`src/rtl/alu_pkg.sv`:
```
// Shared definitions for the ALU execute stage: default widths, opcode values
// and the stage state encoding.
package alu_pkg;

    localparam int ALU_WIDTH = 32;
    localparam int ALU_OPW   = 4;

    localparam logic [3:0] OP_ADD  = 4'd0;
    localparam logic [3:0] OP_SUB  = 4'd1;
    localparam logic [3:0] OP_AND  = 4'd2;
    localparam logic [3:0] OP_OR   = 4'd3;
    localparam logic [3:0] OP_XOR  = 4'd4;
    localparam logic [3:0] OP_NOR  = 4'd5;
    localparam logic [3:0] OP_SLT  = 4'd6;
    localparam logic [3:0] OP_SLTU = 4'd7;
    localparam logic [3:0] OP_SLL  = 4'd8;
    localparam logic [3:0] OP_SRL  = 4'd9;
    localparam logic [3:0] OP_SRA  = 4'd10;
    localparam logic [3:0] OP_MUL  = 4'd11;

    typedef enum logic [1:0] {
        S_IDLE = 2'd0,
        S_EXEC = 2'd1,
        S_DONE = 2'd2
    } state_t;

endpackage

```
`src/rtl/alu_seq_mul.sv`:
```
// Iterative shift-add multiplier: one partial-product step per clock,
// WIDTH steps per multiply. 'done' is high during the step that finishes,
// and 'product' already includes that step, so the caller can capture it
// on the same edge.
module alu_seq_mul
    import alu_pkg::*;
#(
    parameter int WIDTH = ALU_WIDTH
) (
    input  logic             clk,
    input  logic             rst_n,
    input  logic             start,
    input  logic [WIDTH-1:0] multiplicand,
    input  logic [WIDTH-1:0] multiplier,
    output logic             busy,
    output logic             done,
    output logic [WIDTH-1:0] product
);

    localparam int CW = $clog2(WIDTH);
    localparam logic [CW-1:0] LAST = CW'(WIDTH - 1);

    logic [WIDTH-1:0] mcand;
    logic [WIDTH-1:0] mplier;
    logic [WIDTH-1:0] acc;
    logic [WIDTH-1:0] acc_nx;
    logic [CW-1:0]    count;

    assign acc_nx  = mplier[0] ? (acc + mcand) : acc;
    assign done    = busy && (count == LAST);
    assign product = acc_nx;

    // Load operands on start, then add/shift once per cycle until the last step.
    always_ff @(posedge clk or negedge rst_n) begin
        if (!rst_n) begin
            mcand  <= '0;
            mplier <= '0;
            acc    <= '0;
            count  <= '0;
            busy   <= 1'b0;
        end else if (start) begin
            mcand  <= multiplicand;
            mplier <= multiplier;
            acc    <= '0;
            count  <= '0;
            busy   <= 1'b1;
        end else if (busy) begin
            acc    <= acc_nx;
            mcand  <= mcand << 1;
            mplier <= mplier >> 1;
            count  <= count + CW'(1);
            if (count == LAST) begin
                busy <= 1'b0;
            end
        end
    end

endmodule

```
`src/rtl/alu_exec_stage.sv`:
```
// Registered execute stage: single-cycle ALU ops, iterative multiply,
// valid/ready handshakes on both sides and registered Result/flags.
module alu_exec_stage
    import alu_pkg::*;
#(
    parameter int WIDTH = ALU_WIDTH,
    parameter int OPW   = ALU_OPW
) (
    input  logic             clk,
    input  logic             rst_n,
    input  logic             In_valid,
    output logic             In_ready,
    input  logic [OPW-1:0]   Opcode,
    input  logic [WIDTH-1:0] Source1,
    input  logic [WIDTH-1:0] Source2,
    output logic             Out_valid,
    input  logic             Out_ready,
    output logic [WIDTH-1:0] Result,
    output logic             Zero,
    output logic             Overflow,
    output logic             Illegal
);

    localparam int SW = $clog2(WIDTH);

    state_t           state;
    state_t           state_nx;
    logic             accept;
    logic             is_mul;
    logic [SW-1:0]    shamt;
    logic [WIDTH-1:0] sum;
    logic [WIDTH-1:0] diff;
    logic [WIDTH-1:0] alu_res;
    logic             alu_ovf;
    logic             alu_ill;
    logic             mul_busy;
    logic             mul_done;
    logic [WIDTH-1:0] mul_product;

    assign In_ready  = (state == S_IDLE);
    assign Out_valid = (state == S_DONE);
    assign accept    = In_valid && In_ready;
    assign is_mul    = (Opcode == OPW'(OP_MUL));
    assign shamt     = Source2[SW-1:0];
    assign sum       = Source1 + Source2;
    assign diff      = Source1 - Source2;

    alu_seq_mul #(
        .WIDTH(WIDTH)
    ) u_mul (
        .clk          (clk),
        .rst_n        (rst_n),
        .start        (accept && is_mul),
        .multiplicand (Source1),
        .multiplier   (Source2),
        .busy         (mul_busy),
        .done         (mul_done),
        .product      (mul_product)
    );

    // Single-cycle operations, evaluated on the live operands at acceptance.
    always_comb begin
        alu_res = '0;
        alu_ovf = 1'b0;
        alu_ill = 1'b0;
        case (Opcode)
            OPW'(OP_ADD): begin
                alu_res = sum;
                alu_ovf = (Source1[WIDTH-1] == Source2[WIDTH-1]) &&
                          (sum[WIDTH-1] != Source1[WIDTH-1]);
            end
            OPW'(OP_SUB): begin
                alu_res = diff;
                alu_ovf = (Source1[WIDTH-1] != Source2[WIDTH-1]) &&
                          (diff[WIDTH-1] != Source1[WIDTH-1]);
            end
            OPW'(OP_AND):  alu_res = Source1 & Source2;
            OPW'(OP_OR):   alu_res = Source1 | Source2;
            OPW'(OP_XOR):  alu_res = Source1 ^ Source2;
            OPW'(OP_NOR):  alu_res = ~(Source1 | Source2);
            OPW'(OP_SLT):  alu_res = {{(WIDTH-1){1'b0}}, ($signed(Source1) < $signed(Source2))};
            OPW'(OP_SLTU): alu_res = {{(WIDTH-1){1'b0}}, (Source1 < Source2)};
            OPW'(OP_SLL):  alu_res = Source1 << shamt;
            OPW'(OP_SRL):  alu_res = Source1 >> shamt;
            OPW'(OP_SRA):  alu_res = $signed(Source1) >>> shamt;
            OPW'(OP_MUL):  alu_res = '0;
            default:       alu_ill = 1'b1;
        endcase
    end

    // State register.
    always_ff @(posedge clk or negedge rst_n) begin
        if (!rst_n) begin
            state <= S_IDLE;
        end else begin
            state <= state_nx;
        end
    end

    // Next state: a result must be consumed before the next op can be accepted.
    always_comb begin
        state_nx = state;
        case (state)
            S_IDLE: begin
                if (accept) begin
                    state_nx = is_mul ? S_EXEC : S_DONE;
                end
            end
            S_EXEC: begin
                if (mul_busy && mul_done) begin
                    state_nx = S_DONE;
                end
            end
            S_DONE: begin
                if (Out_ready) begin
                    state_nx = S_IDLE;
                end
            end
            default: state_nx = S_IDLE;
        endcase
    end

    // Capture Result and flags once per operation; they hold through backpressure.
    always_ff @(posedge clk or negedge rst_n) begin
        if (!rst_n) begin
            Result   <= '0;
            Zero     <= 1'b0;
            Overflow <= 1'b0;
            Illegal  <= 1'b0;
        end else if ((state == S_IDLE) && accept && !is_mul) begin
            Result   <= alu_res;
            Zero     <= (alu_res == '0);
            Overflow <= alu_ovf;
            Illegal  <= alu_ill;
        end else if ((state == S_EXEC) && mul_busy && mul_done) begin
            Result   <= mul_product;
            Zero     <= (mul_product == '0);
            Overflow <= 1'b0;
            Illegal  <= 1'b0;
        end
    end

endmodule

```
`config.mk`:
```
export PLATFORM = asap7
export DESIGN_NAME = alu_exec_stage
export DESIGN_NICKNAME = d
export VERILOG_FILES = /design/src/rtl/alu_pkg.sv /design/src/rtl/alu_seq_mul.sv /design/src/rtl/alu_exec_stage.sv
export SDC_FILE = /design/constraint.sdc
export NUM_CORES = 1
export LEC_CHECK = 0
export ABC_AREA = 1
export BUFFER_PORTS_ARGS = -buffer_cell BUFx2_ASAP7_75t_R
export CAP_MARGIN = 20
export CELL_PAD_IN_SITES_DETAIL_PLACEMENT = 0
export CELL_PAD_IN_SITES_GLOBAL_PLACEMENT = 1
export CORE_MARGIN = 1
export CORE_UTILIZATION = 45
export CORNER = WC
export DETAILED_ROUTE_END_ITERATION = 8
export PLACE_DENSITY = 0.79
export SYNTH_ARGS = -nofsm -noshare
export SYNTH_HDL_FRONTEND = slang
export SYNTH_SLANG_ARGS = --single-unit
export TNS_END_PERCENT = 100
```
`constraint.sdc`:
```
# times in ps, capacitances in fF
create_clock -name clk -period 1100 [get_ports clk]
set_clock_uncertainty 5 [all_clocks]
set_input_delay 110 -clock clk [delete_from_list [all_inputs] [get_ports clk]]
set_output_delay 110 -clock clk [all_outputs]
set_load 1 [all_outputs]
```
`asap7_excerpts/config.mk`:
```
# From asap7/config.mk (excerpt)
# The design's config.mk overrides what is set with ?=.
export DONT_USE_CELLS          = *x1p*_ASAP7* *xp*_ASAP7*
export DONT_USE_CELLS          += SDF* ICG*
export MIN_ROUTING_LAYER       ?= M2
export MIN_CLK_ROUTING_LAYER   ?= M4
export MAX_ROUTING_LAYER       ?= M7
```
`asap7_excerpts/tech.lef`:
```
# From asap7/lef/asap7_tech_1x_201209.lef (excerpt)
LAYER M1
  TYPE ROUTING ;
  DIRECTION VERTICAL ;
  PITCH 0.036 ;
  WIDTH 0.018 ;
END M1
LAYER M2
  TYPE ROUTING ;
  DIRECTION HORIZONTAL ;
  WIDTH 0.018 ;
  PITCH 0.045 0.036 ;
END M2
LAYER M3
  TYPE ROUTING ;
  DIRECTION VERTICAL ;
  PITCH 0.036 ;
  WIDTH 0.018 ;
END M3
LAYER M4
  TYPE ROUTING ;
  DIRECTION HORIZONTAL ;
  PITCH 0.048 ;
  WIDTH 0.024 ;
END M4
LAYER M5
  TYPE ROUTING ;
  DIRECTION VERTICAL ;
  PITCH 0.048 ;
  WIDTH 0.024 ;
END M5
LAYER M6
  TYPE ROUTING ;
  DIRECTION HORIZONTAL ;
  PITCH 0.064 ;
  WIDTH 0.032 ;
END M6
LAYER M7
  TYPE ROUTING ;
  DIRECTION VERTICAL ;
  PITCH 0.064 ;
  WIDTH 0.032 ;
  TYPE ROUTING ;
  DIRECTION VERTICAL ;
END M7
# From asap7/lef/asap7sc7p5t_28_R_1x_220121a.lef (excerpt)
SITE asap7sc7p5t
  CLASS CORE ;
  SIZE 0.054 BY 0.270 ;
END asap7sc7p5t
```
`asap7_excerpts/setRC.tcl`:
```
# From asap7/setRC.tcl (excerpt)
# Resistance in kohm and capacitance in fF, per um of wire. Final timing uses extracted values instead.
set_layer_rc -layer M2 -resistance 4.62311E-02 -capacitance 1.84542E-01
set_layer_rc -layer M3 -resistance 3.63251E-02 -capacitance 1.53955E-01
set_layer_rc -layer M4 -resistance 2.03083E-02 -capacitance 1.89434E-01
set_layer_rc -layer M5 -resistance 1.93005E-02 -capacitance 1.71593E-01
set_layer_rc -layer M6 -resistance 1.18619E-02 -capacitance 1.76146E-01
set_layer_rc -layer M7 -resistance 1.25311E-02 -capacitance 1.47030E-01
set_wire_rc -signal -resistance 3.23151E-02 -capacitance 1.73323E-01
set_wire_rc -clock -resistance 5.13971E-02 -capacitance 1.44549E-01
```
`asap7_excerpts/cells.lib`:
```
/* An excerpt, not the whole library; the values are those that the flow read. It holds, for a
   selection of cell families, the type with the most instances after synthesis (run 1). Some cells
   of the worst setup path after synthesis (run 1) are included. Some of that path's arcs have their
   delay table, with only the index points near the path's slews and loads. Of an arc's conditions,
   only those that set its delay on the path are kept. All files have the units and conditions of
   the first. Other cells, attributes and tables are omitted. */
/* asap7/lib/NLDM/asap7sc7p5t_AO_RVT_SS_nldm_211120.lib.gz */
library (asap7sc7p5t_AO_RVT_SS_nldm_211120) {
  delay_model : table_lookup;
  capacitive_load_unit (1,ff);
  leakage_power_unit : "1pW";
  time_unit : "1ps";
  voltage_unit : "1V";
  nom_temperature : 100;
  nom_voltage : 0.63;
  operating_conditions (PVT_0P63V_100C) {
    process : 1;
    temperature : 100;
    voltage : 0.63;
  }
  lu_table_template (delay_template_7x7_x1) {
    variable_1 : input_net_transition;
    variable_2 : total_output_net_capacitance;
  }
  cell (AOI211x1_ASAP7_75t_R) {
    area : 0.17496;
    pin (Y) {
      direction : output;
      function : "(!A1 * !B * !C) + (!A2 * !B * !C)";
      max_capacitance : 46.08;
      timing () {
        related_pin : "B";
        timing_sense : negative_unate;
        timing_type : combinational;
        when : "(!A1 * A2 * !C)";
        cell_rise (delay_template_7x7_x1) {
          index_1 ("20, 40, 80");
          index_2 ("0.72, 1.44");
          values ( \
            "22.7881, 29.7859", \
            "26.772, 34.2965", \
            "31.9448, 41.0821" \
          );
        }
      }
    }
    pin (A1) {
      direction : input;
      capacitance : 0.760731;
    }
    pin (A2) {
      direction : input;
      capacitance : 0.842862;
    }
    pin (B) {
      direction : input;
      capacitance : 0.820116;
    }
    pin (C) {
      direction : input;
      capacitance : 0.904409;
    }
  }
  cell (AOI21x1_ASAP7_75t_R) {
    area : 0.11664;
    leakage_power () {
      value : 1808.77;
    }
    pin (Y) {
      direction : output;
      function : "(!A1 * !B) + (!A2 * !B)";
      max_capacitance : 23.04;
    }
    pin (A1) {
      direction : input;
      capacitance : 1.02945;
    }
    pin (A2) {
      direction : input;
      capacitance : 0.885352;
    }
    pin (B) {
      direction : input;
      capacitance : 1.06635;
    }
  }
}
/* asap7/lib/NLDM/asap7sc7p5t_INVBUF_RVT_SS_nldm_220122.lib.gz */
library (asap7sc7p5t_INVBUF_RVT_SS_nldm_211120) {
  lu_table_template (delay_template_7x7_x1) {
    variable_1 : input_net_transition;
    variable_2 : total_output_net_capacitance;
  }
  cell (INVx1_ASAP7_75t_R) {
    area : 0.04374;
    leakage_power () {
      value : 707.158;
    }
    pin (Y) {
      direction : output;
      function : "!A";
      max_capacitance : 46.08;
      timing () {
        related_pin : "A";
        timing_sense : negative_unate;
        timing_type : combinational;
        cell_fall (delay_template_7x7_x1) {
          index_1 ("20, 40, 80");
          index_2 ("0.72, 1.44, 2.88");
          values ( \
            "13.3213, 17.2632, 24.2587", \
            "17.9629, 23.5335, 31.9242", \
            "24.2246, 32.2549, 44.0278" \
          );
        }
      }
    }
    pin (A) {
      direction : input;
      capacitance : 0.578766;
    }
  }
}
/* asap7/lib/NLDM/asap7sc7p5t_OA_RVT_SS_nldm_211120.lib.gz */
library (asap7sc7p5t_OA_RVT_SS_nldm_211120) {
  lu_table_template (delay_template_7x7_x1) {
    variable_1 : input_net_transition;
    variable_2 : total_output_net_capacitance;
  }
  cell (OAI21x1_ASAP7_75t_R) {
    area : 0.11664;
    pin (Y) {
      direction : output;
      function : "(!A1 * !A2) + (!B)";
      max_capacitance : 46.08;
      timing () {
        related_pin : "A2";
        timing_sense : negative_unate;
        timing_type : combinational;
        cell_rise (delay_template_7x7_x1) {
          index_1 ("10, 20");
          index_2 ("0.72, 1.44, 2.88");
          values ( \
            "16.3733, 20.9956, 30.1969", \
            "18.913, 23.5581, 32.7193" \
          );
        }
      }
    }
    pin (A1) {
      direction : input;
      capacitance : 1.02824;
    }
    pin (A2) {
      direction : input;
      capacitance : 0.874367;
    }
    pin (B) {
      direction : input;
      capacitance : 1.16756;
    }
  }
}
/* asap7/lib/NLDM/asap7sc7p5t_SIMPLE_RVT_SS_nldm_211120.lib.gz */
library (asap7sc7p5t_SIMPLE_RVT_SS_nldm_211120) {
  lu_table_template (delay_template_7x7_x1) {
    variable_1 : input_net_transition;
    variable_2 : total_output_net_capacitance;
  }
  cell (AND3x1_ASAP7_75t_R) {
    area : 0.08748;
    pin (Y) {
      direction : output;
      function : "(A * B * C)";
      max_capacitance : 46.08;
      timing () {
        related_pin : "C";
        timing_sense : positive_unate;
        timing_type : combinational;
        cell_rise (delay_template_7x7_x1) {
          index_1 ("10, 20, 40, 80");
          index_2 ("1.44, 2.88");
          values ( \
            "41.2775, 51.5243", \
            "43.3285, 53.571", \
            "47.1267, 57.3482", \
            "53.3992, 63.8947" \
          );
        }
      }
    }
    pin (A) {
      direction : input;
      capacitance : 0.548668;
    }
    pin (B) {
      direction : input;
      capacitance : 0.511133;
    }
    pin (C) {
      direction : input;
      capacitance : 0.510343;
    }
  }
  cell (FAx1_ASAP7_75t_R) {
    area : 0.20412;
    pin (CON) {
      direction : output;
      function : "(!A * !B) + (!A * !CI) + (!B * !CI)";
      max_capacitance : 46.08;
      timing () {
        related_pin : "CI";
        timing_sense : negative_unate;
        timing_type : combinational;
        when : "(!A * B)";
        cell_rise (delay_template_7x7_x1) {
          index_1 ("10, 20, 40");
          index_2 ("0.72, 1.44");
          values ( \
            "29.31, 38.8267", \
            "32.0129, 41.5366", \
            "38.159, 47.5405" \
          );
        }
      }
    }
    pin (SN) {
      direction : output;
      function : "(A * B * !CI) + (A * !B * CI) + (!A * B * CI) + (!A * !B * !CI)";
      max_capacitance : 46.08;
    }
    pin (A) {
      direction : input;
      capacitance : 1.68142;
    }
    pin (B) {
      direction : input;
      capacitance : 1.83977;
    }
    pin (CI) {
      direction : input;
      capacitance : 1.3961;
    }
  }
  cell (NAND2x1_ASAP7_75t_R) {
    area : 0.08748;
    leakage_power () {
      value : 1019.9;
    }
    pin (Y) {
      direction : output;
      function : "(!A) + (!B)";
      max_capacitance : 46.08;
    }
    pin (A) {
      direction : input;
      capacitance : 0.924899;
    }
    pin (B) {
      direction : input;
      capacitance : 0.924444;
    }
  }
  cell (NOR2x1_ASAP7_75t_R) {
    area : 0.08748;
    leakage_power () {
      value : 1352.53;
    }
    pin (Y) {
      direction : output;
      function : "(!A * !B)";
      max_capacitance : 46.08;
      timing () {
        related_pin : "B";
        timing_sense : negative_unate;
        timing_type : combinational;
        cell_rise (delay_template_7x7_x1) {
          index_1 ("20, 40");
          index_2 ("0.72, 1.44");
          values ( \
            "16.5138, 21.2471", \
            "20.4932, 26.8619" \
          );
        }
      }
    }
    pin (A) {
      direction : input;
      capacitance : 0.940205;
    }
    pin (B) {
      direction : input;
      capacitance : 0.955654;
    }
  }
  cell (XNOR2x2_ASAP7_75t_R) {
    area : 0.16038;
    pin (Y) {
      direction : output;
      function : "(A * B) + (!A * !B)";
      max_capacitance : 92.16;
      timing () {
        related_pin : "A";
        timing_sense : negative_unate;
        timing_type : combinational;
        when : "!B";
        cell_rise (delay_template_7x7_x1) {
          index_1 ("5, 10, 20");
          index_2 ("5.76, 11.52");
          values ( \
            "58.3856, 77.0491", \
            "59.7303, 78.3941", \
            "62.2542, 80.9059" \
          );
        }
      }
    }
    pin (A) {
      direction : input;
      capacitance : 0.902191;
    }
    pin (B) {
      direction : input;
      capacitance : 0.858791;
    }
  }
}
```
* Yosys cells after proc, flatten, opt, wreduce, memory -nomap -nowiden
Cells that the tools add are included.
** Word-level totals
- Register bits after elaboration :: 139
- Input bits :: 72
- Output and inout port bits :: 37
- Logic and storage cells :: 90
** Operators by class
- Add/subtract/negate cells :: 4
- $lt $le $gt $ge :: 2
- Equality and inequality tests :: 21
- Shift-type cells :: 3
- Muxes and demuxes :: 27
- Bitwise logic cells :: 4
- Reductions and logical operators :: 19
** Operators by type and width (count)
- 32-bit one-hot mux with 11 select lines :: 1
- 32-bit 2-to-1 mux :: 9
- 32-bit adder :: 2
- 32-bit logical NOT :: 2
- 32-bit < comparator :: 2
- 32-bit AND :: 1
- 32-bit NOT :: 1
- 32-bit bitwise OR :: 1
- 32-bit by 5-bit << shifter with 32-bit output :: 1
- 32-bit by 5-bit >> shifter with 32-bit output :: 1
- 32-bit by 5-bit >>> shifter with 32-bit output :: 1
- 32-bit subtractor :: 1
- 32-bit XOR :: 1
- 4-bit by 3-bit equality test with 1-bit output, second input constant :: 4
- 4-bit equality test, second input constant :: 4
- 12-bit OR reduction :: 1
- 1-bit logical AND :: 10
- 5-bit 2-to-1 mux :: 2
- 1-bit 2-to-1 mux :: 9
- 4-bit by 2-bit equality test with 1-bit output, second input constant :: 2
- 2-bit 2-to-1 mux :: 4
- 2-bit one-hot mux with 3 select lines :: 1
- 5-bit by 1-bit adder with 5-bit output, second input constant :: 1
- 5-bit equality test, second input constant :: 1
- other kinds (13) :: 17

* Longest topological paths before layout
Gate-level depths: netlist (run 1).
- Depth after elaboration :: 5
- Gate-level depth with buffers :: 25
- Mapped depth without buffers :: 24

* By module
A second synthesis (run 1) with hierarchy kept.
** Unflattened totals
- Cells, all modules :: 3198
- Area, all modules :: 349.803 um^2
** By module, submodules not included
- alu_exec_stage :: times used 1, cells an instance 2185, area an instance 222.243 um^2
- alu_seq_mul :: times used 1, cells an instance 1013, area an instance 127.560 um^2

* Worst setup path before layout (run 1)
No wires, ideal clock.
- Path kind :: input port to flip-flop
- Start point :: in Source1[15]
- End point :: reg Zero
- Setup time :: 36.2 ps
- Arrival :: 760.3 ps
- Data required time :: 1058.8 ps
- Path slack :: 298.5 ps
- Stages on the path :: 24
- Buffers on the path :: 1
- Cells stage by stage :: BUFx6f XNOR2x2 INVx4 NOR2x1 NAND2x1 INVx1 AND3x1 INVx1 OAI21x1 INVx1 OA21x2 FAx1 NOR2x1 AOI22x1 OAI21x1 AOI211x1 OAI21x1 NOR2x1 OAI21x1 NOR3x1 NAND3x1 NOR3x1 NAND2x1 AOI21x1
** On the way
- Cells in the longest elaborated chain, start to end :: 5
- Elaborated cells on any way between the ends :: 14
** Ends and longest elaborated chain
- from (decl) :: line alu_exec_stage.sv:14 : input logic [WIDTH-1:0] Source1,
- branches (longest 2 deep; another with 32-bit subtractor)
- 32-bit one-hot mux with 11 select lines * :: line alu_exec_stage.sv:66 : case (Opcode)
- 32-bit logical NOT * :: line alu_exec_stage.sv:132 : Zero <= (alu_res == '0);
- 1-bit 2-to-1 mux * :: line alu_exec_stage.sv:130 : end else if ((state == S_IDLE) && accept && !is_mul) begin
- to (signal assigned) :: line alu_exec_stage.sv:132
- to (signal assigned) :: line alu_exec_stage.sv:137 : Zero <= (mul_product == '0);
- to (decl) :: line alu_exec_stage.sv:19 : output logic Zero,
Mark *: on every way between the ends.
A chain may end at the register's enable or synchronous reset.

* Worst setup path in the final report (run 1)
- Start point :: in Source2[2]
- End point :: reg Zero
** On the way
- Cells in the longest elaborated chain, start to end :: 5
- Elaborated cells on any way between the ends :: 14
** Ends and longest elaborated chain
- from (decl) :: line alu_exec_stage.sv:15 : input logic [WIDTH-1:0] Source2,
- branches (longest 2 deep; another with 32-bit subtractor)
- 32-bit one-hot mux with 11 select lines * :: line alu_exec_stage.sv:66
- 32-bit logical NOT * :: line alu_exec_stage.sv:132
- 1-bit 2-to-1 mux * :: line alu_exec_stage.sv:130
Marked as above.

* The excerpt's cells in the synthesized netlist (run 1)
** Cells by type
- NAND2x1 :: count 435, area of all instances 38.054 um^2
- INVx1 :: count 426, area of all instances 18.633 um^2
- NOR2x1 :: count 392, area of all instances 34.292 um^2
- AOI21x1 :: count 318, area of all instances 37.092 um^2
- OAI21x1 :: count 304, area of all instances 35.459 um^2
- AND3x1 :: count 75, area of all instances 6.561 um^2
- XNOR2x2 :: count 45, area of all instances 7.217 um^2
- AOI211x1 :: count 7, area of all instances 1.225 um^2
- FAx1 :: count 4, area of all instances 0.816 um^2
- other types (37) :: count 1114, area of all instances 158.762 um^2
- all cells :: count 3120, area of all instances 338.110 um^2

* Cell delays on the worst setup path before layout (run 1)
No wires, ideal clock.
** Launch
- Path kind :: input port to flip-flop
- Arrival at the input port :: 110.0 ps
** Arc by arc
- BUFx6f :: pins A->Y, edge in and out fall->fall, slew at the input 0.0 ps, fanout 6, output load 4.71 fF, cell delay 23.7 ps, arrival at the output 133.7 ps
- XNOR2x2 :: pins A->Y, edge in and out fall->rise, slew at the input 15.3 ps, fanout 5, output load 5.81 fF, cell delay 61.2 ps, arrival at the output 194.9 ps
- INVx4 :: pins A->Y, edge in and out rise->fall, slew at the input 49.2 ps, fanout 6, output load 5.95 fF, cell delay 25.2 ps, arrival at the output 220.1 ps
- NOR2x1 :: pins A->Y, edge in and out fall->rise, slew at the input 26.4 ps, fanout 3, output load 2.87 fF, cell delay 34.0 ps, arrival at the output 254.2 ps
- NAND2x1 :: pins B->Y, edge in and out rise->fall, slew at the input 50.7 ps, fanout 3, output load 2.08 fF, cell delay 28.4 ps, arrival at the output 282.5 ps
- INVx1 :: pins A->Y, edge in and out fall->rise, slew at the input 32.7 ps, fanout 2, output load 1.43 fF, cell delay 24.3 ps, arrival at the output 306.8 ps
- AND3x1 :: pins C->Y, edge in and out rise->rise, slew at the input 29.3 ps, fanout 2, output load 1.50 fF, cell delay 45.6 ps, arrival at the output 352.4 ps
- INVx1 :: pins A->Y, edge in and out rise->fall, slew at the input 31.0 ps, fanout 1, output load 0.87 fF, cell delay 16.9 ps, arrival at the output 369.3 ps
- OAI21x1 :: pins A2->Y, edge in and out fall->rise, slew at the input 17.0 ps, fanout 2, output load 1.46 fF, cell delay 22.9 ps, arrival at the output 392.2 ps
- INVx1 :: pins A->Y, edge in and out rise->fall, slew at the input 39.3 ps, fanout 1, output load 0.51 fF, cell delay 16.2 ps, arrival at the output 408.4 ps
- OA21x2 :: pins A1->Y, edge in and out fall->fall, slew at the input 16.0 ps, fanout 2, output load 2.79 fF, cell delay 43.9 ps, arrival at the output 452.4 ps
- FAx1 :: pins CI->CON, edge in and out fall->rise, slew at the input 24.5 ps, fanout 1, output load 0.91 fF, cell delay 36.0 ps, arrival at the output 488.3 ps
- NOR2x1 :: pins A->Y, edge in and out rise->fall, slew at the input 60.1 ps, fanout 1, output load 0.97 fF, cell delay 30.1 ps, arrival at the output 518.4 ps
- AOI22x1 :: pins A1->Y, edge in and out fall->rise, slew at the input 28.8 ps, fanout 1, output load 1.17 fF, cell delay 27.4 ps, arrival at the output 545.8 ps
- OAI21x1 :: pins B->Y, edge in and out rise->fall, slew at the input 36.9 ps, fanout 1, output load 0.82 fF, cell delay 21.0 ps, arrival at the output 566.8 ps
- AOI211x1 :: pins B->Y, edge in and out fall->rise, slew at the input 22.1 ps, fanout 1, output load 1.17 fF, cell delay 27.6 ps, arrival at the output 594.4 ps
- OAI21x1 :: pins B->Y, edge in and out rise->fall, slew at the input 42.9 ps, fanout 1, output load 0.95 fF, cell delay 23.2 ps, arrival at the output 617.6 ps
- NOR2x1 :: pins B->Y, edge in and out fall->rise, slew at the input 24.5 ps, fanout 1, output load 1.17 fF, cell delay 20.6 ps, arrival at the output 638.1 ps
- OAI21x1 :: pins B->Y, edge in and out rise->fall, slew at the input 26.7 ps, fanout 2, output load 1.71 fF, cell delay 22.9 ps, arrival at the output 661.0 ps
- NOR3x1 :: pins B->Y, edge in and out fall->rise, slew at the input 28.5 ps, fanout 1, output load 1.17 fF, cell delay 25.5 ps, arrival at the output 686.5 ps
- NAND3x1 :: pins B->Y, edge in and out rise->fall, slew at the input 30.8 ps, fanout 1, output load 1.23 fF, cell delay 20.6 ps, arrival at the output 707.0 ps
- NOR3x1 :: pins A->Y, edge in and out fall->rise, slew at the input 22.1 ps, fanout 1, output load 0.92 fF, cell delay 19.3 ps, arrival at the output 726.4 ps
- NAND2x1 :: pins A->Y, edge in and out rise->fall, slew at the input 27.2 ps, fanout 1, output load 1.03 fF, cell delay 17.6 ps, arrival at the output 744.0 ps
- AOI21x1 :: pins A1->Y, edge in and out fall->rise, slew at the input 18.5 ps, fanout 1, output load 0.53 fF, cell delay 16.3 ps, arrival at the output 760.3 ps
** At the end point
- Arrival :: 760.3 ps
- Data required time :: 1058.8 ps
- Path slack :: 298.5 ps

==> results of run 1 <==
[stage by stage]
step           hold slack [ps]  instances
5_1_grt                   13.3       3518
3_3_place_gp              79.3       3483
4_1_cts                   4.16       3515
2_1_floorplan             74.7       3258
6_report                  14.0       3518
3_5_place_dp              82.0       3483
[cells by family after synthesis]
| kind of cell | share of synthesized area, % |
|---|---|
| buffers and inverters | 10.2 |
| and+or+nand+nor | 32.4 |
| xor gates and xnor gates | 5.42 |
| other | 0.0129 |
| adders and majority gates | 0.824 |
| DFF | 15.6 |
| AOI/OAI and AO/OA | 35.6 |
[path summary, 6_finish.rpt]
check	startpoint	to	slack [ps]	depth (start not counted)
worst max-delay path	Source2[2]	Zero$_DFFE_PN0P_	204	23
worst min register to register	Result[7]$_DFFE_PN0P_	Result[7]$_DFFE_PN0P_	83	1
max in group asynchronous	rst_n	u_mul.count[2]$_DFFE_PN0P_	835	3
min in group asynchronous	rst_n	u_mul.acc[19]$_DFFE_PN0P_	26	2
worst min-delay path	Out_ready	state[1]$_DFFE_PN0P_	14	3
worst max register to register	u_mul.mcand[1]$_DFFE_PN0P_	Zero$_DFFE_PN0P_	363	14
[metal layers]
metal / global-route usage (%) / vias to the layer above / routed length (µm) / part of all wire (%)
M1: - / 10400 / - / -
M2: 36.2 / 16300 / 3880 / 34
M3: 31.2 / 2677 / 5470 / 48
M4: 6.01 / 205 / 1800 / 16
M5: 3.33 / 8 / 347 / 3.0
M6: 0 / 2 / 6 / 0.052
M7: 0 / - / 0 / 0
[synthesized netlist by cell type, types with 5 or more instances]
cell and instances:
AND2x2 109, AND2x4 5, AND3x1 75, AND4x1 5, AO21x1 199, AO221x1 50, AO22x1 30, AO32x1 39
AOI211x1 7, AOI21x1 318, AOI22x1 16, BUFx2 113, BUFx3 42, BUFx6f 8, DFFASRHQNx1 139, INVx1 426
INVx2 24, MAJx2 15, NAND2x1 435, NAND2x2 16, NAND3x1 47, NOR2x1 392, NOR2x2 15, NOR3x1 26
OA21x2 56, OA22x2 5, OAI21x1 304, OAI22x1 25, OR2x2 20, OR3x1 21, XNOR2x2 45, XOR2x2 66
[worst max-delay path: cells and delay by family]
kind	cells	cell delay, ps
buf+inv	3	186
simple gates	9	258
compound gates	10	343
fa+ha+maj	1	43
[repair_timing]
action / in CTS / in global routing
endpoints found under the hold margin: 0 / 2
hold buffers: 0 / 1
setup buffers: 0 / 0
gates resized for setup: 0 / 0
[placed cells by master, fill, tap and decap left out, drive strengths merged]
master     Yosys  layout
BUF          171     163
AO32          39      39
AND4           5       5
AO21         200     200
MAJ           15      15
AOI21        318     318
AOI221         2       2
DFFASRHQN    139     139
NAND2        451     451
OR2           21      21
CKINVDC        0       8
OAI21        304     304
TIEHI          1     139
OA22           5       5
FA             4       4
AND3          75      75
NOR2         407     407
AO22          30      30
NOR3          26      26
OA21          56      56
AO221         50      50
OAI22         25      25
XOR2          67      67
AOI22         16      16
NAND3         47      47
AND2         114     114
XNOR2         47      47
OR3           21      21
INV          454     461
OA211          3       3
AOI211         7       7
[cell type report]
| type | instances | area [µm²] | share of cell area, % |
|---|---|---|---|
| Sequential cell | 139 | 52.7 | 14.7 |
| Timing Repair Buffer | 146 | 11.6 | 3.25 |
| Inverter | 454 | 20.5 | 5.72 |
| Clock buffer | 17 | 5.31 | 1.48 |
| Multi-Input combinational cell | 2355 | 251 | 70.1 |
| Tie cell | 139 | 6.08 | 1.70 |
| Tap cell | 253 | 7.38 | 2.06 |
| Clock inverter | 15 | 3.43 | 0.957 |
[where the power goes]
group | internal [W] | leakage (nW) | switching, W
Sequential | 0.000169 | 286 | 0.0000526
Combinational | 0.000233 | 3180 | 0.000363
Clock | 0.0000904 | 148 | 0.0000668
[flip-flops by register name, indices dropped and copies added (netlist names)]
register      count
u_mul.count       5
Zero              1
u_mul.acc        32
u_mul.mplier     32
Result           32
u_mul.busy        1
Overflow          1
Illegal           1
u_mul.mcand      32
state             2
==> metrics.md, run 1 <==
| Metric | Value |
|---|---|
| Status | `finished, final reports clean` |
| Yosys warns | `1` |
| Setup slack after placement | `115 ps` |
| Syn avg cell area | `0.108 µm²` |
| DRC | `0` |
| Final Hold Fails | `0` |
| HPWL after detailed placement | `9690 µm` |
| Critical path type | `input pin to flop` |
| Synth Register Bits | `139` |
| Top FF cell, synth | `DFFASRHQNx1` |
| Yosys top cell area share | `15.6%` |
| Buffers on Ports | `108` |
| Number of global-route vias before repair | `25100` |
| Crit path cell chain | `BUFx4 > INVx4 > NOR2x1 > AOI21x1 > NAND2x2 > NAND2x1 > AOI21x1 > OAI21x1 > INVx1 > OA21x2 > FAx1 > NOR2x1 > AOI22x1 > OAI21x1 > AOI211x1 > OAI21x1 > NOR2x1 > OAI21x1 > NOR3x1 > NAND3x1 > NOR3x1 > NAND2x1 > AOI21x1` |
| Fmax | `1120 MHz` |
| Finished Core Util | `47.9%` |
| Critical path capture point type | `flop` |
| Area leader, netlist | `DFFASRHQNx1` |
| Largest net degree at the start of global routing | `81` |
| RSZ-0062 raised after global routing | `no` |
| Clock Latency Late Sink | `127 ps` |
| Max-Cap Viols | `0` |
| Design area | `358 µm²` |
| Mapped Cells | `3120` |
| # rows | `101` |
| Die Area | `865 µm²` |
| VDD IR-drop max | `2.71 mV` |
| Critical path startpoint category | `input pin` |
| Pre-Repair DR Iteration Count | `4` |
| Die W | `29.4 µm` |
| CTS root buf | `BUFx8` |
| Pleak | `3610 nW` |
| Slowest stage cell, crit path | `INVx4` |
| Final net count | `3328` |
| Routed Antenna Nets | `0` |
| Total CTS buffers | `17` |
| FFs w/ async S/R, synth | `100%` |
| 1st-iter DRT viols | `698` |
| Vias per inst | `8.41` |
| Sinks on Clock Net | `139` |
| Number of fill cells | `4205` |
| Gr usage total | `15.7%` |
| Crit path DAT | `966 ps` |
| Wire per inst | `3.27 µm` |
| Synth area leaders | `DFFASRHQNx1, NAND2x1, AOI21x1` |
| Crit-path most repeated cell | `OAI21x1` |
| Critical Path Max Stage Delay | `92 ps` |
| Worst slew pin tran | `267 ps` |
| Sequential-to-total area share from yosys stat | `15.6%` |
| Routed via count | `29600` |
| Gpl congestion | `0.692` |
| Clock Tree Buf Depth | `2` |
| GRT Residual Overflow | `0` |
| Slew Limit Headroom | `16.7%` |
| Layout area overhead | `5.87%` |
| Total I/O pin count | `109` |
| Mapped cell area | `338 µm²` |
| H-tree Lvls | `4` |
| Min cycle time layout | `896 ps` |
| Final number of setup-violating endpoints | `0` |
| Fin. max-slew vios | `0` |
| Clock-pin transition on the worst setup and hold timing paths | `21 ps` |
| Clock tree from TritonCTS | `done` |
| DP Area | `349 µm²` |
| Die Ht | `29.4 µm` |
| Fin Setup TNS | `0 ps` |
| Wire length of the first global-routing pass | `16200 µm` |
| Final worst slack | `204 ps` |
| Period utilisation layout | `81.4%` |
| Data required time at the worst endpoint | `1171 ps` |
| Proportion of layout cells with a drive suffix above 1 | `17.4%` |
| Core area | `747 µm²` |
| PD cells | `2730 nW/µm²` |
| Yosys cell types | `46` |
| Max FO, Critical Path | `30` |
| Routed WL | `11500 µm` |
| Initial core utilization | `45.3%` |
| Pwr Total | `0.000978 W` |
| Ant diodes | `0` |
| Hold crit path type | `input pin to flop` |
(Power assumes the default switching activity.)
==> run 2, diff against run 1 <==
PLACE_DENSITY = 0.82   (was 0.79)
clock period = 745 ps   (was 1100 ps; I/O delays follow)
==> run 2 against run 1 <==
Die area did not move; clock-buffer cell count rose by 1; clock power is 50% higher; critical path type is now flop to flop; critical endpoint unchanged; largest power group unchanged.
==> metrics.md, run 2 (same netlist as run 1, synthesis figures left out) <==
| Metric | Value |
|---|---|
| Status | `finished, final reports clean` |
| Critical path capture point type | `flop` |
| Routed via count | `30700` |
| Critical path startpoint category | `flop` |
| HPWL after detailed placement | `9980 µm` |
| Final net count | `3656` |
| Clock Tree Buf Depth | `2` |
| Final std cells w/o fill | `3846` |
| Clock tree from TritonCTS | `done` |
| Register-to-register setup slack | `45 ps` |
| Number of global-route vias before repair | `25400` |
| Pwr Total | `0.00149 W` |
| Gr usage total | `15.9%` |
| PD cells | `3890 nW/µm²` |
| Slew Limit Headroom | `6.56%` |
| Max FO, Critical Path | `3` |
| Clock Latency Late Sink | `124 ps` |
| 1st-iter DRT viols | `621` |
| FF-to-FF path depth | `14` |
| Pre-Repair DR Iteration Count | `4` |
| Die W | `29.4 µm` |
| Largest net degree at the start of global routing | `83` |
| Final number of setup-violating endpoints | `0` |
| DRC | `0` |
| Fin Setup TNS | `0 ps` |
| Design area | `384 µm²` |
| Number of fill cells | `4362` |
| Placed cell count | `3806` |
| Wire per inst | `3.04 µm` |
| Crit path DAT | `777 ps` |
| Data required time at the worst endpoint | `821 ps` |
| Period utilisation layout | `94.0%` |
| Total I/O pin count | `109` |
| CTS root buf | `BUFx8` |
| Vias per inst | `7.99` |
| Core area | `747 µm²` |
| Initial core utilization | `45.3%` |
| Fmax | `1430 MHz` |
| Final Hold Fails | `0` |
| DP Area | `374 µm²` |
| # rows | `101` |
| Sinks on Clock Net | `139` |
| Die Area | `865 µm²` |
| Most frequent cells in the layout | `NAND2x1, BUFx2, INVx1` |
| Routed WL | `11700 µm` |
| RSZ-0062 raised after global routing | `no` |
| Critical path type | `flop to flop` |
| Clock-pin transition on the worst setup and hold timing paths | `21 ps` |
| Ant diodes | `0` |
| Routed Antenna Nets | `0` |
| Most common cell after layout, fill and taps aside | `NAND2x1` |
| Wire length of the first global-routing pass | `16400 µm` |
| Die Ht | `29.4 µm` |
| Fin. max-slew vios | `0` |
| Finished Core Util | `51.4%` |
| Max-Cap Viols | `0` |
| Worst r2r src | `u_mul.acc[0]$_DFFE_PN0P_` |
| Proportion of layout cells with a drive suffix above 1 | `25.1%` |
| Total CTS buffers | `17` |
| Hold crit path type | `input pin to asynchronous set/reset pin` |
| H-tree Lvls | `4` |
| GRT Residual Overflow | `0` |
| Min cycle time layout | `700 ps` |
| Layout area overhead | `13.4%` |
| Worst slew pin tran | `299 ps` |
| Register area | `52.7 µm²` |
| Pleak | `4020 nW` |
| FF-to-FF End | `Zero$_DFFE_PN0P_` |
| VDD IR-drop max | `4.72 mV` |
| Gpl congestion | `0.694` |
| Multi-input logic area | `251 µm²` |
| Buffers on Ports | `108` |
-- run 2: routing by layer --
metal	vias up	global-route usage (%)	wire, µm
M1	11000	-	-
M6	0	0	4
M7	-	0	0
M3	2629	31.9	5590
M5	4	2.80	281
M2	16900	37.0	3990
M4	199	6.08	1820
-- run 2: cell type report --
type                            instances  share of cell area [%]
Sequential cell                       139                    13.7
Tap cell                              253                    1.92
Timing Repair Buffer                  474                    9.49
Inverter                              454                    5.35
Tie cell                              139                    1.59
Multi-Input combinational cell       2355                    65.5
Clock buffer                           18                    1.44
Clock inverter                         14                   0.935
-- run 2: where the power goes --
| group | internal, W | total, W | leakage [nW] | switching [W] |
|---|---|---|---|---|
| sequential | 0.000249 | 0.000327 | 286 | 0.0000780 |
| clock | 0.000137 | 0.000236 | 150 | 0.0000983 |
| combinational | 0.000376 | 0.000927 | 3590 | 0.000548 |
| total | 0.000762 | 0.00149 | 4020 | 0.000724 |
-- run 2: repair_timing --
| action | 4_1_cts | 5_1_grt |
|---|---|---|
| hold endpoints to repair | 86 | 1 |
| resized for setup | 0 | 0 |
| hold buffers | 7 | 1 |
| setup buffers | 0 | 0 |
-- run 2: metrics by stage --
stage,worst slack (ps),hold WS (ps)
4_1_cts,56.1,1.03
5_1_grt,24.7,12.2
6_report,44.8,13.0
2_1_floorplan,0.940,41.3
3_3_place_gp,-21.5,93.6
3_5_place_dp,-29.0,94.1
-- run 2: worst max path at each step --
stage               cells after the start          endpoint  slack, ps                startpoint
global placement                       23  Zero$_DFFE_PN0P_        -21                Source1[6]
CTS                                    14  Zero$_DFFE_PN0P_         56  u_mul.acc[0]$_DFFE_PN0P_
finish                                 14  Zero$_DFFE_PN0P_         45  u_mul.acc[0]$_DFFE_PN0P_
global route                           16  Zero$_DFFE_PN0P_         25  u_mul.acc[0]$_DFFE_PN0P_
detailed placement                     23  Zero$_DFFE_PN0P_        -29                Source1[6]
floorplan                              23  Zero$_DFFE_PN0P_        0.9               Source1[25]
-- run 2: critical path: stages, from the launching register on --
cell and delay [ps]:
DFFASRHQNx1 105, NOR2x1 41, FAx1 74, INVx1 44, NAND2x1 41, OAI21x1 33
NAND3x1 39, AOI21x1 39, AO21x1 45, XOR2x2 44, AOI21x1 42, NAND3x1 32
NOR3x1 29, AOI21x1 20, AOI21x1 23
==> run 3, diff against run 2 <==
PLACE_DENSITY = 0.79   (was 0.82)
clock period = 860 ps   (was 745 ps; I/O delays follow)
==> run 3 against run 2 <==
The run now ends with max-slew violations unresolved; critical path depth grew 2; hold slack lost 1.3 ps; first-iteration DRC count shrank 3.1%; sequential share of layout area grew 0.59 points; clock power shrank 16%; power shrank 16%; global-route usage is essentially flat; core utilization shrank 2.1 points; via count shrank 1.7%.
==> metrics.md, run 3 (same netlist as run 1, synthesis figures left out) <==
| Metric | Value |
|---|---|
| Status | `complete, but fails checks` |
| Failing checks | `max-slew violations` |
| Pwr Total | `0.00126 W` |
| Data required time at the worst endpoint | `942 ps` |
| GRT Residual Overflow | `0` |
| DRC | `0` |
| Die Ht | `29.4 µm` |
| Clock power share | `15.7%` |
| Combinational share of power | `61.8%` |
| 1st-iter DRT viols | `602` |
| Ant diodes | `0` |
| Sw frac | `48.9%` |
| HPWL after detailed placement | `9880 µm` |
| Most frequent cells in the layout | `NAND2x1, INVx1, NOR2x1` |
| Largest net degree at the start of global routing | `76` |
| Routed via count | `30200` |
| Initial core utilization | `45.3%` |
| Routed WL | `11700 µm` |
| Final net count | `3471` |
| Min cycle time layout | `733 ps` |
| Number of global-route vias before repair | `25900` |
| Clock Latency Late Sink | `130 ps` |
| Clock Tree Buf Depth | `2` |
| Buffers on Ports | `108` |
| Critical path capture point type | `flop` |
| Wire per inst | `3.19 µm` |
| Sinks on Clock Net | `139` |
| Total I/O pin count | `109` |
| # rows | `101` |
| Slowest stage cell, crit path | `DFFASRHQNx1` |
| H-tree Lvls | `4` |
| Final number of setup-violating endpoints | `0` |
| Core area | `747 µm²` |
| Die W | `29.4 µm` |
| CTS root buf | `BUFx8` |
| Critical Path Max Stage Delay | `112 ps` |
| VDD IR-drop max | `3.15 mV` |
| Clock-pin transition on the worst setup and hold timing paths | `21 ps` |
| PD cells | `3420 nW/µm²` |
| FF-to-FF path depth | `16` |
| Seq pwr share | `22.5%` |
| Crit-path most repeated cell | `AOI21x1` |
| Pleak | `3770 nW` |
| Worst r2r src | `u_mul.acc[1]$_DFFE_PN0P_` |
| Sw Pwr | `0.000615 W` |
| Worst path depth | `16` |
| CP delay by family, top | `simple AND/OR/NAND/NOR gates` |
| Fmax | `1360 MHz` |
| Wire length of the first global-routing pass | `16500 µm` |
| Proportion of layout cells with a drive suffix above 1 | `20.9%` |
| Routed Antenna Nets | `0` |
| Period utilisation layout | `85.2%` |
| Worst Path Buf+Inv | `2` |
| RSZ-0062 raised after global routing | `no` |
| Die Area | `865 µm²` |
| Clock tree from TritonCTS | `done` |
| Worst slew pin tran | `339 ps` |
| Vias per inst | `8.25` |
| Fin Setup TNS | `0 ps` |
| Crit path DAT | `815 ps` |
| Pint | `0.000639 W` |
| Max-Cap Viols | `0` |
| Gr usage total | `15.9%` |
| Critical path startpoint category | `flop` |
| Register-to-register setup slack | `127 ps` |
| Hold crit path type | `input pin to asynchronous set/reset pin` |
| Gpl congestion | `0.717` |
| Slew Limit Headroom | `-5.96%` |
| Max FO, Critical Path | `4` |
| Crit path cell chain | `INVx1 > FAx1 > INVx1 > NAND2x1 > OAI21x1 > NAND3x1 > AOI21x1 > OAI21x1 > NAND2x1 > AOI21x1 > NAND2x1 > NOR2x1 > NAND3x1 > NOR3x1 > AOI21x1 > AOI21x1` |
| Final Hold Fails | `0` |
| FF-to-FF End | `Zero$_DFFE_PN0P_` |
| Critical path type | `flop to flop` |
| Most common cell after layout, fill and taps aside | `NAND2x1` |
| Layout area overhead | `8.75%` |
| Total CTS buffers | `17` |
| Fin. max-slew vios | `45` |
| Post-CTS Setup Inserts | `0` |
| Pre-Repair DR Iteration Count | `4` |
## run 3: power by group through the flow
stage          clock network [W]  registers [W]  logic, W
4_1_cts                 0.000198       0.000283  0.000768
2_1_floorplan                  0       0.000258  0.000662
5_1_grt                 0.000205       0.000287  0.000804
3_5_place_dp                   0       0.000285  0.000765
3_3_place_gp                   0       0.000284  0.000760
6_report                0.000198       0.000283  0.000777
## run 3: per-stage QoR
step                      instance area (µm²)  setup WS, ps  hold slack [ps]  utilization, %  instances
after floorplan                           344          82.5             52.8               -       3258
after global placement                    359          46.5             79.7            48.1       3625
after detailed placement                  359          42.2             84.8            48.1       3625
after CTS                                 368           135             11.1            49.2       3661
after global routing                      368           105             7.43            49.2       3661
final                                     368           127             11.7            49.2       3661
## run 3: worst max-delay path by stage
stage | from | end | slack [ps]
2_1_floorplan | Source1[15] | Zero$_DFFE_PN0P_ | 82
4_1_cts | u_mul.mcand[0]$_DFFE_PN0P_ | Zero$_DFFE_PN0P_ | 135
3_5_place_dp | Source2[2] | Zero$_DFFE_PN0P_ | 42
6_report | u_mul.acc[1]$_DFFE_PN0P_ | Zero$_DFFE_PN0P_ | 127
3_3_place_gp | Source2[2] | Zero$_DFFE_PN0P_ | 46
5_1_grt | u_mul.acc[1]$_DFFE_PN0P_ | Zero$_DFFE_PN0P_ | 105
## run 3: cell type report
type / instances / area [µm²]
timing repair buffer: 289 / 22.0
tie: 139 / 6.08
clock inverter: 14 / 2.58
multi-input combinational: 2355 / 251
tap: 253 / 7.38
fill: 4181 / 379
clock buffer: 18 / 5.48
sequential: 139 / 52.7
inverter: 454 / 20.5
## run 3: what timing repair did
item / in CTS / in global routing
gates resized for setup: 0 / 0
hold buffers: 4 / 0
hold endpoints to repair: 65 / 0
## run 3: layer usage
metal  GRT usage, %  vias to the layer above  routed length (µm)
M1                -                    10700                   -
M4             6.44                      236                1750
M7                0                        -                   0
M2             35.7                    16700                3940
M3             32.0                     2595                5580
M6                0                        0                   0
M5             3.62                        0                 392
## run 3: tightest hold or removal path: stages
cell and delay, ps:
BUFx2 19, BUFx2 24, BUFx6f 50
